This run uses the IHP SG13G2 PDK with a modified .lib file. The gates' delay, capacitance and power values were changed, so the results differ from those of the original IHP SG13G2. The other PDK files (.lef, .gds, wire RC) are unchanged.

File: config.mk
export PLATFORM = ihp-sg13g2
export DESIGN_NAME = store_buffer
export DESIGN_NICKNAME = d
export VERILOG_FILES = /design/src/rtl/brisc_pkg.sv /design/src/rtl/store_buffer.sv
export SDC_FILE = /design/constraint.sdc
export NUM_CORES = 1
export LEC_CHECK = 0
export BUFFER_PORTS_ARGS = -buffer_cell sg13g2_buf_2
export CORE_ASPECT_RATIO = 1.75
export CORE_UTILIZATION = 60
export DETAILED_ROUTE_END_ITERATION = 10
export HOLD_SLACK_MARGIN = 0.1
export LIB_FILES = /design/modified/sg13g2_stdcell_typ_1p20V_25C.lib
export PLACE_DENSITY = 0.83
export SETUP_SLACK_MARGIN = 0.2
export SYNTH_ARGS = -nofsm -noshare
export SYNTH_HDL_FRONTEND = slang
export SYNTH_SLANG_ARGS = --single-unit
export TNS_END_PERCENT = 10
File: constraint.sdc
create_clock -name clk -period 3.9 [get_ports clk]
set_clock_uncertainty 0.2 [all_clocks]
set_input_delay 0.78 -clock clk [delete_from_list [all_inputs] [get_ports clk]]
set_output_delay 0.78 -clock clk [all_outputs]
set_load 0.02 [all_outputs]
File: src/rtl/brisc_pkg.sv
// rtl/brisc_pkg.sv - shared core-wide width parameters
package brisc_pkg;
    localparam int XLEN = 32;
endpackage

File: src/rtl/store_buffer.sv
// rtl/store_buffer.sv - committed-store FIFO with dcache drain and load forwarding
// Optional macro STB_FWD_EN compiles in store-to-load data forwarding.
module store_buffer
    import brisc_pkg::*;
#(
    parameter int NUM_ENTRIES = 4
) (
    input  logic            clk,
    input  logic            reset,
    input  logic            st_valid_in,
    input  logic [XLEN-1:0] st_addr_in,
    input  logic [XLEN-1:0] st_data_in,
    input  logic            st_byte_in,
    output logic            full_out,
    input  logic            flush_in,
    input  logic            kill_in,
    output logic            dc_req_out,
    output logic [XLEN-1:0] dc_addr_out,
    output logic [XLEN-1:0] dc_data_out,
    output logic            dc_byte_out,
    input  logic            dc_ready_in,
    input  logic [XLEN-1:0] ld_addr_in,
    input  logic            ld_byte_in,
    output logic            ld_hit_out,
    output logic [XLEN-1:0] ld_data_out,
    output logic            ld_stall_out
);
    localparam int PW = $clog2(NUM_ENTRIES);
    localparam int CW = PW + 1;

    typedef enum logic {IDLE, REQ} state_t;

    state_t                state, state_next;
    logic [NUM_ENTRIES-1:0] e_valid, e_cmt, e_byte;
    logic [XLEN-1:0]       e_addr [NUM_ENTRIES];
    logic [XLEN-1:0]       e_data [NUM_ENTRIES];
    logic [PW-1:0]         head, tail;
    logic [CW-1:0]         count;

    logic                  push, pop;
    logic                  flush_found, flush_do;
    logic [PW-1:0]         flush_idx, scan_idx;
    logic [CW-1:0]         n_cmt;
    logic                  m_found;
    logic [PW-1:0]         m_idx, fwd_idx;

    assign full_out   = (count == CW'(NUM_ENTRIES));
    assign dc_req_out = (state == REQ);
    assign pop        = dc_req_out & dc_ready_in;
    assign push       = st_valid_in & ~full_out & ~kill_in;
    assign flush_do   = flush_in & flush_found;

    assign dc_addr_out = dc_req_out ? e_addr[head] : '0;
    assign dc_data_out = dc_req_out ? e_data[head] : '0;
    assign dc_byte_out = dc_req_out & e_byte[head];

    // Committed entries always form a contiguous run starting at head, so the
    // first uncommitted valid entry seen from head is the flush target.
    always_comb begin
        flush_found = 1'b0;
        flush_idx   = head;
        scan_idx    = head;
        n_cmt       = '0;
        for (int k = 0; k < NUM_ENTRIES; k++) begin
            scan_idx = head + PW'(k);
            if (e_valid[scan_idx] && e_cmt[scan_idx]) begin
                n_cmt = n_cmt + CW'(1);
            end else if (e_valid[scan_idx] && !flush_found) begin
                flush_found = 1'b1;
                flush_idx   = scan_idx;
            end
        end
        if (flush_do) begin
            n_cmt = n_cmt + CW'(1);
        end
    end

    always_comb begin
        state_next = state;
        case (state)
            IDLE: if (e_valid[head] && (e_cmt[head] || (flush_do && flush_idx == head)))
                      state_next = REQ;
            REQ:  if (dc_ready_in)
                      state_next = IDLE;
            default: state_next = IDLE;
        endcase
    end

    always_ff @(posedge clk) begin
        if (reset) begin
            state   <= IDLE;
            e_valid <= '0;
            e_cmt   <= '0;
            e_byte  <= '0;
            head    <= '0;
            tail    <= '0;
            count   <= '0;
            for (int k = 0; k < NUM_ENTRIES; k++) begin
                e_addr[k] <= '0;
                e_data[k] <= '0;
            end
        end else begin
            state <= state_next;
            if (pop) begin
                e_valid[head] <= 1'b0;
                e_cmt[head]   <= 1'b0;
                head          <= head + PW'(1);
            end
            if (flush_do) begin
                e_cmt[flush_idx] <= 1'b1;
            end
            if (kill_in) begin
                // The entry committed by a same-cycle flush survives the kill.
                for (int k = 0; k < NUM_ENTRIES; k++) begin
                    if (!e_cmt[k] && !(flush_do && flush_idx == PW'(k)))
                        e_valid[k] <= 1'b0;
                end
                tail  <= head + n_cmt[PW-1:0];
                count <= n_cmt - CW'(pop);
            end else begin
                if (push) begin
                    e_valid[tail] <= 1'b1;
                    e_cmt[tail]   <= 1'b0;
                    e_addr[tail]  <= st_addr_in;
                    e_data[tail]  <= st_data_in;
                    e_byte[tail]  <= st_byte_in;
                    tail          <= tail + PW'(1);
                end
                count <= count + CW'(push) - CW'(pop);
            end
        end
    end

    // Scan oldest to youngest so the youngest word-address match wins.
    always_comb begin
        m_found = 1'b0;
        m_idx   = head;
        fwd_idx = head;
        for (int k = 0; k < NUM_ENTRIES; k++) begin
            fwd_idx = head + PW'(k);
            if (e_valid[fwd_idx] && e_addr[fwd_idx][XLEN-1:2] == ld_addr_in[XLEN-1:2]) begin
                m_found = 1'b1;
                m_idx   = fwd_idx;
            end
        end
    end

`ifdef STB_FWD_EN
    logic [XLEN-1:0] m_data;
    assign m_data = e_data[m_idx];

    always_comb begin
        ld_hit_out   = 1'b0;
        ld_stall_out = 1'b0;
        ld_data_out  = '0;
        if (m_found) begin
            if (!e_byte[m_idx]) begin
                ld_hit_out  = 1'b1;
                ld_data_out = ld_byte_in ? {{(XLEN-8){1'b0}}, m_data[{ld_addr_in[1:0], 3'b000} +: 8]}
                                         : m_data;
            end else if (ld_byte_in && e_addr[m_idx] == ld_addr_in) begin
                ld_hit_out  = 1'b1;
                ld_data_out = {{(XLEN-8){1'b0}}, m_data[7:0]};
            end else begin
                ld_stall_out = 1'b1;
            end
        end
    end
`else
    logic unused_ld;
    assign unused_ld    = ^{ld_byte_in, ld_addr_in[1:0], m_idx};
    assign ld_hit_out   = 1'b0;
    assign ld_data_out  = '0;
    assign ld_stall_out = m_found;
`endif

endmodule

File: ihp-sg13g2_excerpts/config.mk
# Excerpt of ihp-sg13g2/config.mk
# A value set with ?= is a default, which the design's own settings replace.
export DONT_USE_CELLS += \
sg13g2_lgcp_1 \
sg13g2_sighold \
sg13g2_slgcp_1 \
sg13g2_dfrbp_2
export IO_PLACER_V ?= Metal2
export IO_PLACER_H ?= Metal3
export CORE_MARGIN ?= 17.5
export PLACE_DENSITY ?= 0.65
export MIN_ROUTING_LAYER    ?= Metal2
export MAX_ROUTING_LAYER    ?= Metal5
File: ihp-sg13g2_excerpts/tech.lef
# Excerpt of ihp-sg13g2/lef/sg13g2_tech.lef
LAYER Metal1
  TYPE ROUTING ;
  DIRECTION HORIZONTAL ;
  PITCH 0.42 ;
  WIDTH 0.16 ;
END Metal1
LAYER Metal2
  TYPE ROUTING ;
  DIRECTION VERTICAL ;
  PITCH 0.48 ;
  WIDTH 0.20 ;
END Metal2
LAYER Metal3
  TYPE ROUTING ;
  DIRECTION HORIZONTAL ;
  PITCH 0.42 ;
  WIDTH 0.20 ;
END Metal3
LAYER Metal4
  TYPE ROUTING ;
  DIRECTION VERTICAL ;
  PITCH 0.48 ;
  WIDTH 0.20 ;
END Metal4
LAYER Metal5
  TYPE ROUTING ;
  DIRECTION HORIZONTAL ;
  PITCH 0.42 ;
  WIDTH 0.20 ;
END Metal5
# Excerpt of ihp-sg13g2/lef/sg13g2_stdcell.lef
SITE CoreSite
  CLASS CORE ;
  SIZE 0.48 BY 3.78 ;
END CoreSite
File: ihp-sg13g2_excerpts/setRC.tcl
# Excerpt of ihp-sg13g2/setRC.tcl
# Resistance in kohm and capacitance in pF, per um of wire. Final timing uses extracted values instead.
set_layer_rc -layer Metal2 -resistance 2.53519E-03 -capacitance 1.69121E-04
set_layer_rc -layer Metal3 -resistance 1.54329E-03 -capacitance 1.82832E-04
set_layer_rc -layer Metal4 -resistance 6.31424E-04 -capacitance 1.66454E-04
set_layer_rc -layer Metal5 -resistance 6.84051E-04 -capacitance 8.57431E-05
set_wire_rc -signal -resistance 2.07259E-03 -capacitance 1.73072E-04
set_wire_rc -clock -resistance 2.48603E-03 -capacitance 1.44812E-04
File: ihp-sg13g2_excerpts/modified/cells.lib
/* Modified .lib (not the original IHP SG13G2 values) */
/* An excerpt, not the whole library; the values are the modified ones that the flow read. Cells:
   for some kinds of gate, the type with the most instances after synthesis. It also covers part of
   the worst setup path after synthesis. Some of that path's arcs have their delay table, with only
   the index points near the path's slews and loads. Of an arc's conditions, only those that set its
   delay on the path are kept. The other tables are samples, cut to their first index points. Other
   cells, attributes and tables are omitted. */
/* /design/modified/sg13g2_stdcell_typ_1p20V_25C.lib (modified) */
library (sg13g2_stdcell_typ_1p20V_25C) {
  delay_model : table_lookup;
  capacitive_load_unit (1,pf);
  leakage_power_unit : "1pW";
  time_unit : "1ns";
  voltage_unit : "1V";
  nom_voltage : 1.2;
  power_lut_template (POWER_7x7ds1) {
    variable_1 : input_transition_time;
    variable_2 : total_output_net_capacitance;
  }
  lu_table_template (TIMING_DELAY_7x7ds1) {
    variable_1 : input_net_transition;
    variable_2 : total_output_net_capacitance;
  }
  power_lut_template (passive_POWER_7x1ds1) {
    variable_1 : input_transition_time;
  }
  cell (sg13g2_a21oi_1) {
    area : 9.072;
    cell_leakage_power : 115.622;
    pin (Y) {
      direction : "output";
      function : "!((A1*A2)+B1)";
      timing () {
        related_pin : "A1";
        timing_sense : negative_unate;
        timing_type : combinational;
        cell_rise (TIMING_DELAY_7x7ds1) {
          index_1 ("0.0186, 0.0966");
          index_2 ("0.001, 0.0234");
          values ( \
            "0.0262697, 0.100074", \
            "0.0406828, 0.118251" \
          );
        }
      }
      internal_power () {
        related_pin : "B1";
        rise_power (POWER_7x7ds1) {
          index_1 ("0.0186, 0.0966, 0.174");
          index_2 ("0.001, 0.0234");
          values ( \
            "0.00266778, 0.00320006", \
            "0.00259707, 0.00290401", \
            "0.00278027, 0.00281295" \
          );
        }
      }
    }
    pin (A1) {
      direction : "input";
      capacitance : 0.00280295;
    }
    pin (A2) {
      direction : "input";
      capacitance : 0.00283603;
    }
    pin (B1) {
      direction : "input";
      capacitance : 0.00267681;
    }
  }
  cell (sg13g2_and2_1) {
    area : 9.072;
    cell_leakage_power : 96.327;
    pin (X) {
      direction : "output";
      function : "(A*B)";
      timing () {
        related_pin : "A";
        timing_sense : positive_unate;
        timing_type : combinational;
        cell_rise (TIMING_DELAY_7x7ds1) {
          index_1 ("0.0186, 0.0966, 0.174");
          index_2 ("0.001, 0.0234, 0.039");
          values ( \
            "0.0371266, 0.0756459, 0.10012", \
            "0.0551528, 0.0942172, 0.118648", \
            "0.0669822, 0.106509, 0.131067" \
          );
        }
      }
    }
    pin (A) {
      direction : "input";
      capacitance : 0.00279682;
    }
    pin (B) {
      direction : "input";
      capacitance : 0.00278973;
    }
  }
  cell (sg13g2_buf_1) {
    area : 7.2576;
    cell_leakage_power : 88.2536;
    pin (X) {
      direction : "output";
      function : "A";
      timing () {
        related_pin : "A";
        timing_sense : positive_unate;
        timing_type : combinational;
        cell_rise (TIMING_DELAY_7x7ds1) {
          index_1 ("0.0186, 0.0966");
          index_2 ("0.001, 0.0234");
          values ( \
            "0.0303175, 0.0703421", \
            "0.0506143, 0.0910291" \
          );
        }
      }
    }
    pin (A) {
      direction : "input";
      capacitance : 0.00237656;
    }
  }
  cell (sg13g2_dfrbpq_1) {
    area : 48.9888;
    cell_leakage_power : 587.093;
    pin (Q) {
      direction : "output";
      function : "IQ";
      timing () {
        related_pin : "CLK";
        timing_sense : non_unate;
        timing_type : rising_edge;
        cell_rise (TIMING_DELAY_7x7ds1) {
          index_1 ("0.0186, 0.0966, 0.174");
          index_2 ("0.001, 0.0234");
          values ( \
            "0.0953503, 0.135149", \
            "0.118269, 0.158418", \
            "0.133927, 0.174003" \
          );
        }
      }
    }
    pin (CLK) {
      direction : "input";
      capacitance : 0.00232653;
      internal_power () {
        rise_power (passive_POWER_7x1ds1) {
          index_1 ("0.0186, 0.0966");
          values ( \
            "0.00872697, 0.0084218" \
          );
        }
      }
    }
    pin (D) {
      direction : "input";
      capacitance : 0.00119248;
    }
    pin (RESET_B) {
      direction : "input";
      capacitance : 0.00427279;
    }
    ff (IQ,IQN) {
      clear : "RESET_B'";
      clocked_on : "CLK";
      next_state : "D";
    }
  }
  cell (sg13g2_inv_1) {
    area : 5.4432;
    cell_leakage_power : 76.8639;
    pin (Y) {
      direction : "output";
      function : "!(A)";
      timing () {
        related_pin : "A";
        timing_sense : negative_unate;
        timing_type : combinational;
        cell_rise (TIMING_DELAY_7x7ds1) {
          index_1 ("0.0186, 0.0966, 0.174");
          index_2 ("0.001, 0.0234");
          values ( \
            "0.0121332, 0.0500892", \
            "0.0235017, 0.0751536", \
            "0.029181, 0.0950077" \
          );
        }
      }
    }
    pin (A) {
      direction : "input";
      capacitance : 0.00278143;
    }
  }
  cell (sg13g2_mux2_1) {
    area : 18.144;
    cell_leakage_power : 179.827;
    pin (X) {
      direction : "output";
      function : "(!S*A0)+(S*A1)";
      timing () {
        related_pin : "A0";
        timing_sense : positive_unate;
        timing_type : combinational;
        cell_rise (TIMING_DELAY_7x7ds1) {
          index_1 ("0.0186, 0.0966, 0.174");
          index_2 ("0.001, 0.0234");
          values ( \
            "0.0583219, 0.110455", \
            "0.0845385, 0.136917", \
            "0.102379, 0.155416" \
          );
        }
      }
    }
    pin (A0) {
      direction : "input";
      capacitance : 0.00272494;
    }
    pin (A1) {
      direction : "input";
      capacitance : 0.00282692;
    }
    pin (S) {
      direction : "input";
      capacitance : 0.0049493;
    }
  }
  cell (sg13g2_nand2_1) {
    area : 7.2576;
    cell_leakage_power : 71.4961;
    pin (Y) {
      direction : "output";
      function : "!(A*B)";
      internal_power () {
        related_pin : "B";
        rise_power (POWER_7x7ds1) {
          index_1 ("0.0186, 0.0966");
          index_2 ("0.001, 0.0234");
          values ( \
            "0.00237851, 0.00255841", \
            "0.00219249, 0.00239242" \
          );
        }
      }
    }
    pin (A) {
      direction : "input";
      capacitance : 0.00346312;
    }
    pin (B) {
      direction : "input";
      capacitance : 0.00357374;
    }
  }
  cell (sg13g2_nand4_1) {
    area : 10.8864;
    pin (Y) {
      direction : "output";
      function : "!(A*B*C*D)";
      timing () {
        related_pin : "D";
        timing_sense : negative_unate;
        timing_type : combinational;
        cell_rise (TIMING_DELAY_7x7ds1) {
          index_1 ("0.0186, 0.0966");
          index_2 ("0.001, 0.0234");
          values ( \
            "0.0273414, 0.0800928", \
            "0.0540628, 0.115166" \
          );
        }
        cell_fall (TIMING_DELAY_7x7ds1) {
          index_1 ("0.0186, 0.0966, 0.174, 0.3294");
          index_2 ("0.001, 0.0234");
          values ( \
            "0.066365, 0.208712", \
            "0.0870352, 0.231988", \
            "0.1012, 0.250749", \
            "0.121992, 0.283212" \
          );
        }
      }
    }
    pin (A) {
      direction : "input";
      capacitance : 0.00344524;
    }
    pin (B) {
      direction : "input";
      capacitance : 0.00361241;
    }
    pin (C) {
      direction : "input";
      capacitance : 0.00363488;
    }
    pin (D) {
      direction : "input";
      capacitance : 0.00359921;
    }
  }
  cell (sg13g2_nor4_1) {
    area : 10.8864;
    cell_leakage_power : 83.7999;
    pin (Y) {
      direction : "output";
      function : "!(A+B+C+D)";
      timing () {
        related_pin : "A";
        timing_sense : negative_unate;
        timing_type : combinational;
        cell_rise (TIMING_DELAY_7x7ds1) {
          index_1 ("0.0186, 0.0966");
          index_2 ("0.001, 0.0234");
          values ( \
            "0.0938547, 0.309908", \
            "0.11434, 0.331025" \
          );
        }
      }
    }
    pin (A) {
      direction : "input";
      capacitance : 0.00301662;
    }
    pin (B) {
      direction : "input";
      capacitance : 0.00303303;
    }
    pin (C) {
      direction : "input";
      capacitance : 0.00300205;
    }
    pin (D) {
      direction : "input";
      capacitance : 0.00286092;
    }
  }
  cell (sg13g2_o21ai_1) {
    area : 9.072;
    cell_leakage_power : 103.845;
    pin (Y) {
      direction : "output";
      function : "!((A1+A2)*B1)";
      timing () {
        related_pin : "A1";
        timing_sense : negative_unate;
        timing_type : combinational;
        cell_rise (TIMING_DELAY_7x7ds1) {
          index_1 ("0.0186, 0.0966, 0.174");
          index_2 ("0.001, 0.0234");
          values ( \
            "0.0668415, 0.223627", \
            "0.0953483, 0.256032", \
            "0.113884, 0.283765" \
          );
        }
      }
    }
    pin (A1) {
      direction : "input";
      capacitance : 0.00286582;
    }
    pin (A2) {
      direction : "input";
      capacitance : 0.00283951;
    }
    pin (B1) {
      direction : "input";
      capacitance : 0.00272819;
    }
  }
  cell (sg13g2_or4_1) {
    area : 14.5152;
    cell_leakage_power : 105.493;
    pin (X) {
      direction : "output";
      function : "(A+B+C+D)";
      timing () {
        related_pin : "A";
        timing_sense : positive_unate;
        timing_type : combinational;
        cell_rise (TIMING_DELAY_7x7ds1) {
          index_1 ("0.0186, 0.0966");
          index_2 ("0.001, 0.0234");
          values ( \
            "0.062146, 0.126216", \
            "0.10178, 0.165709" \
          );
        }
      }
    }
    pin (A) {
      direction : "input";
      capacitance : 0.00230319;
    }
    pin (B) {
      direction : "input";
      capacitance : 0.00222246;
    }
    pin (C) {
      direction : "input";
      capacitance : 0.00219331;
    }
    pin (D) {
      direction : "input";
      capacitance : 0.00212024;
    }
  }
  cell (sg13g2_tiehi) {
    area : 7.2576;
    cell_leakage_power : 73.1633;
    pin (L_HI) {
      direction : "output";
      function : "1";
    }
  }
  cell (sg13g2_xnor2_1) {
    area : 14.5152;
    cell_leakage_power : 237.616;
    pin (Y) {
      direction : "output";
      function : "!(A^B)";
      timing () {
        related_pin : "A";
        timing_sense : positive_unate;
        timing_type : combinational;
        when : "B";
        cell_rise (TIMING_DELAY_7x7ds1) {
          index_1 ("0.0186, 0.0966");
          index_2 ("0.001, 0.0234");
          values ( \
            "0.0415671, 0.0803147", \
            "0.0592287, 0.0985376" \
          );
        }
      }
    }
    pin (A) {
      direction : "input";
      capacitance : 0.00489096;
    }
    pin (B) {
      direction : "input";
      capacitance : 0.00442683;
    }
  }
}
# results with the modified .lib
# Word level (Yosys, flattened, before mapping)
# Memories as Yosys holds them, arrays and structs flattened. A register that Yosys moved wholly into a read port is not among the register bits.
# Index checks and enable logic that the tools add are counted.
[word_totals]
out_inout_bits = 101
in_bits = 104
mem_count = 2
regBits = 20
mem_bits_rw = 256
[classes]
bitwise = 15
mux = 86
reduce_logical = 41
add_sub_neg = 12
magnitude_cmp = 9
eq_ne = 9
[memory_table]
columns = ["name", "words", "word_bits", "read_ports", "rd_clocked_by_memory_dff", "write_ports", "line_no", "text"]
rows = [
  ["e_addr", 4, 32, 4, 1, 4, "store_buffer.sv:35", "logic [XLEN-1:0] e_addr [NUM_ENTRIES];"],
  ["e_data", 4, 32, 1, 1, 4, "store_buffer.sv:36", "logic [XLEN-1:0] e_data [NUM_ENTRIES];"],
]
[op_table]
columns = ["cell", "n"]
rows = [
  ["$mux W32", 4],
  ["$eq A30 B30 Y1", 4],
  ["$reduce_or A32 Y1", 2],
  ["$mux W4", 10],
  ["$mux W1", 39],
  ["$mux W2", 14],
  ["$logic_and A1 B1 Y1", 24],
  ["$bmux W1 S2", 9],
  ["$lt A2 B3 Y1 const B", 6],
  ["$mux W3", 5],
  ["$add A3 B1 Y3 const B", 4],
  ["$and A4 B4 Y4", 3],
  ["$logic_not A1 Y1", 11],
  ["$not A4 Y4", 2],
  ["$or A4 B4 Y4", 2],
  ["$demux W1 S2", 3],
  ["$ge A2 B1 Y1 const B", 3],
  ["$sub A3 B1 Y3", 2],
  ["$and A1 B1 Y1", 5],
  ["$add A2 B1 Y2 const B", 2],
  ["$add A2 B2 Y2 const B", 2],
  ["$bwmux W4", 1],
  ["$eq A2 B2 Y1 const B", 2],
  ["$add A3 B1 Y3", 1],
  ["10 further kinds", 12],
]

# Logic depth before layout (Yosys ltp)
[logic_depth]
depth_word = 26
depth_mapped = 12

# Least setup slack after synthesis
# Ideal clock, no wire load.
[synth_timing]
path_type = "input to output"
start = "in ld_addr_in[17]"
end = "out ld_stall_out"
arrival_time_ns = 1.307
path_slack_ns = 1.613
required_ns = 2.920
path_buffers = 1
stages = 6
path_cell_list = "buf_1 xnor2_1 nand4_1 nor4_1 nand4_1 nand4_1"
[synth_via]
elab_chain_cells = 6
elab_cells_between_ends = 12
[synth_rtl]
columns = ["item", "line_no", "text"]
rows = [
  ["from (decl)", "store_buffer.sv:22", "input logic [XLEN-1:0] ld_addr_in,"],
  ["$eq A30 B30 Y1", "store_buffer.sv:141", "if (e_valid[fwd_idx] && e_addr[fwd_idx][XLEN-1:2] == ld_addr_in[XLEN-1:2]) begin"],
  ["$logic_and A1 B1 Y1", "store_buffer.sv:141", ""],
  ["$mux W1 (3 in a row)", "store_buffer.sv:141", ""],
  ["$mux W1 *", "store_buffer.sv:141", ""],
  ["to (decl)", "store_buffer.sv:26", "output logic ld_stall_out"],
]
# Mark *: on every way between the ends. The rest lies on a longest branch, timed or not.

# Worst setup path after layout
[layout_timing]
start = "reg head[0]"
end = "out ld_stall_out"
[layout_via]
elab_chain_cells = 7
elab_cells_between_ends = 23
[layout_rtl]
columns = ["item", "line_no", "text"]
rows = [
  ["from (decl)", "store_buffer.sv:37", "logic [PW-1:0] head, tail;"],
  ["from (signal assigned)", "store_buffer.sv:107", "head <= head + PW'(1);"],
  ["$add A2 B1 Y2 / $bmux W1 S2 (equally long branches)", "store_buffer.sv:140, store_buffer.sv:141", ""],
  ["$mem_v2 Z4 W32 (tied with other cells)", "-", ""],
  ["$eq A30 B30 Y1 (tied with other cells)", "store_buffer.sv:141", ""],
  ["$logic_and A1 B1 Y1 / $mux W1 (equally long branches)", "store_buffer.sv:141", ""],
  ["$mux W1 (2 in a row)", "store_buffer.sv:141", ""],
  ["$mux W1 *", "store_buffer.sv:141", ""],
]
# Mark *: on every way between the ends. The rest lies on a longest branch, timed or not. The select of a mux whose other input is x is not followed.

# The excerpt's cells in the synthesized netlist
[synth_cells_by_type]
columns = ["cell", "n", "area_um2"]
rows = [
  ["nand2_1", 411, 2982.9],
  ["dfrbpq_1", 278, 13618.9],
  ["a21oi_1", 277, 2512.9],
  ["buf_1", 185, 1342.7],
  ["mux2_1", 122, 2213.6],
  ["xnor2_1", 82, 1190.2],
  ["and2_1", 71, 644.1],
  ["nand4_1", 28, 304.8],
  ["nor4_1", 18, 196.0],
  ["o21ai_1", 14, 127.0],
  ["inv_1", 5, 27.2],
  ["or4_1", 3, 43.5],
  ["tiehi", 1, 7.3],
  ["types not in the excerpt (22)", 408, 7132.4],
  ["all cells", 1903, 32343.5],
]

# Worst setup path after synthesis, arc by arc
# Ideal clock, no wire load.
[synth_launch]
path_type = "input to output"
input_arrival_ns = 0.7800
[synth_arcs]
columns = ["cell", "pins", "edges", "input_transition_ns", "output_load_pF", "arc_delay_ns"]
rows = [
  ["buf_1", "A to X", "rise to rise", 0.0000, 0.0198, 0.0590],
  ["xnor2_1", "A to Y", "rise to rise", 0.0544, 0.0038, 0.0545],
  ["nand4_1", "D to Y", "rise to fall", 0.0365, 0.0030, 0.0842],
  ["nor4_1", "A to Y", "fall to rise", 0.0597, 0.0038, 0.1312],
  ["nand4_1", "D to Y", "rise to fall", 0.1022, 0.0034, 0.1040],
  ["nand4_1", "D to Y", "fall to rise", 0.0702, 0.0200, 0.0944],
]
[synth_path_end]
arrival_time_ns = 1.3073
required_ns = 2.9200
path_slack_ns = 1.6127

# results with the modified .lib
==> run summary <==
=================================================================================
Pin count of the biggest net entering global routing ...............            9
Synth warnings .....................................................            1
Area contributors post-synth ....................................... sg13g2_dfrbpq_1 42%, sg13g2_mux4_1 12%, sg13g2_nand2_1 9.2%
Crit path time final ...............................................      2650 ps
Number of antenna violations at the first check in global routing ..            0
Launch instance of the worst min-delay path ........................     count[1]
Die outline height .................................................       342 um
H-tree level count .................................................            3
Total power after layout ...........................................    0.00595 W
Outcome ............................................................ finished, final reports clean
Library cell occupying the most area in the post-synthesis netlist . sg13g2_dfrbpq_1
Unrepaired setup endpoints after global routing ....................           no
Share of synthesized area occupied by flip-flops and latches .......        42.1%
Number of vias per cell after detailed routing .....................         6.86
Critical path class ................................................ flip-flop to output port
RR Endpoint ........................................................   e_valid[3]
Hold violation count in the final report ...........................            0
Netlist Area Pre-Place .............................................   32,300 um2
Tightest Hold Check Type ........................................... flip-flop to flip-flop
GRT Total Usage ....................................................        16.4%
Global-route wire length before repair .............................   136,000 um
Area of the core ...................................................   53,000 um2
CTS tree ...........................................................         done
Layout overhead on the synthesized area ............................        31.0%
Vias ...............................................................       18,300
Post-CTS resize count ..............................................            0
Leading cell type in the layout, fill and taps excluded ............ sg13g2_nand2_1
Remaining antenna violation count ..................................            0
Clock transition at the registers of the reported paths ............        20 ps
First-pass iteration count of the detailed router ..................            5
# hold bufs at CTS .................................................          273
Slack of the worst reg-to-reg path .................................      1940 ps
Count of endpoints failing setup in the final report ...............            0
FILL cells .........................................................        1,854
Data arrival at the endpoint of the critical path ..................      1670 ps
Total area of multi-input combinational cells ......................   16,700 um2
Post-CTS setup repair buffer count .................................            0
Post-synth top area share ..........................................        42.1%
Pins over their fanout limit .......................................            0
PortBufs ...........................................................          168
Number of pins exceeding their max-slew limit in the final report ..            0
Iteration-0 DRC Markers ............................................        1,747
Placed Instances ...................................................        2,350
Post-synthesis cell count ..........................................        1,903
Slew headroom ......................................................        84.9%
Sinks on the clock net .............................................          278
Peak supply drop ...................................................      5.33 mV
Final standard cell count with taps included and fillers excluded ..        2,673
Netlist cell types .................................................           35
Required time of the critical path .................................      2920 ps
Drt wl/cell ........................................................      33.6 um
Worst skew pair latency ............................................       160 ps
Num rows ...........................................................           80
Overflow left after global routing .................................            0
Die area ...........................................................   72,000 um2
Start point of the critical path ...................................      head[0]
Die Span X .........................................................       211 um
Worst slew pin tran ................................................       378 ps
Max frequency ......................................................      377 MHz
Global placement routability congestion ............................        0.544
Sum of net half-perimeters after detailed placement ................    57,900 um
Maximum buffer depth of the clock tree .............................            3
Total CTS buffers ..................................................           44
Footprint of the flip-flops and latches ............................   13,600 um2
Power density relative to cell area ................................   140 nW/um2
RR Startpoint ......................................................     count[1]
Critical-path maximum fanout .......................................            8
Main synth FF type ................................................. sg13g2_dfrbpq_1
Hold depth .........................................................            3
Worst hold path endpoint ...........................................     count[1]
Fin util ...........................................................        80.0%
Net count of the finished layout ...................................        2,773
# diodes ...........................................................            0
Vias in the first global route .....................................       17,600
Tap cell instance count ............................................            0
Remaining design rule violation count ..............................            0
Leakage power ......................................................      1100 nW
Most used cells in the layout excluding fill and tap cells ......... 411 x sg13g2_nand2_1, 278 x sg13g2_dfrbpq_1, 278 x sg13g2_tiehi, 277 x sg13g2_a21oi_1, 273 x sg13g2_dlygate4sd3_1
Root buffer selected by CTS ........................................ sg13g2_buf_16
Element type at the critical path end ..............................  output port
Share of post-route cells with drive strength above 1 ..............        8.27%
Per-instance average area after synthesis ..........................     17.0 um2
I/O pins ...........................................................          205
Flops & latches, synth .............................................          278
Starting utilization of the core area ..............................        61.0%
Post-Route Setup TNS ...............................................         0 ps
Path depth of the worst reg2reg path ...............................           10
Tcrit/Tclk final ...................................................        67.9%
Number of max-capacitance violations reported ......................            0
Kind of start point of the critical path ...........................    flip-flop
Total wire length ..................................................    89,900 um
=================================================================================
==> registers in the layout, summed over array words and instances, names as in the netlist, named ones only <==
register and count:
count 3, e_data 128, head 2, e_cmt 4, e_byte 4, tail 2, dc_req_out 1, e_valid 4
e_addr 128
==> power by group <==
group	switching, W	total (W)	internal (W)
Clock	0.000884	0.00248	0.00160
Sequential	0.0000147	0.00310	0.00309
Combinational	0.000240	0.000361	0.000121
Total	0.00114	0.00595	0.00481
==> critical path: stages (launching register included) <==
cell,delay [ps]
sg13g2_dfrbpq_1,170
sg13g2_buf_1,140
sg13g2_buf_1,180
sg13g2_buf_1,180
sg13g2_mux2_1,170
sg13g2_mux2_1,100
sg13g2_xnor2_1,40
sg13g2_nand4_1,130
sg13g2_nor4_1,170
sg13g2_nand4_1,100
sg13g2_nand4_1,60
sg13g2_buf_2,70
==> kinds of logic after synthesis <==
kind of cell,count (synthesis),share of synthesized area [%]
buffers and inverters,245,6.14
other,2,0.0449
flip-flops,278,42.1
multiplexers,225,19.0
XOR/XNOR,130,5.83
AND/OR/NAND/NOR,720,18.2
AO/OA/AOI/OAI,303,8.66
==> how the worst max path moves through the flow <==
stage	end	slack, ps	depth (start not counted)
final	ld_stall_out	1250	11
after global routing	ld_stall_out	1110	11
after floorplan	ld_stall_out	1610	6
after global placement	ld_stall_out	1450	7
after CTS	ld_stall_out	1280	11
after detailed placement	ld_stall_out	1470	7
==> stage by stage <==
| step | worst slack [ps] | hold slack, ps | area [um2] |
|---|---|---|---|
| after CTS | 1280 | 105 | 42400 |
| final | 1250 | 112 | 42400 |
| after global routing | 1110 | 132 | 42400 |
| after detailed placement | 1470 | -27.2 | 35700 |
| after global placement | 1450 | -29.8 | 35700 |
| after floorplan | 1610 | -34.7 | 34600 |
==> cells in the mapped netlist (all sizes together) (3+ instances only) <==
cell / number
nand4: 28
or2: 3
mux2: 122
and2: 71
a221oi: 6
or4: 3
a21o: 5
xor2: 48
nor4: 18
dfrbpq: 278
xnor2: 82
nand3: 140
a21oi: 277
nor3: 7
inv: 6
buf: 239
mux4: 103
nor2b: 7
nor2: 11
nand2: 411
nand3b: 4
o21ai: 14
nand2b: 14
==> area by class of cell <==
cell class              instances  area share [%]
multi-input cells            1378            39.5
tie cells                     311            5.33
inverters                       6          0.0814
repair buffers                650            17.7
clock inverters                 1          0.0171
flip-flops and latches        278            32.1
clock buffers                  49            5.25
==> routing by layer <==
metal	GRT usage, %	vias up	wire, um
Metal1	-	8166	-
Metal2	45.5	8704	45400
Metal3	20.2	1447	32700
Metal4	3.32	21	11700
Metal5	0	-	108
No activity file was read; power rests on OpenSTA's default activity.
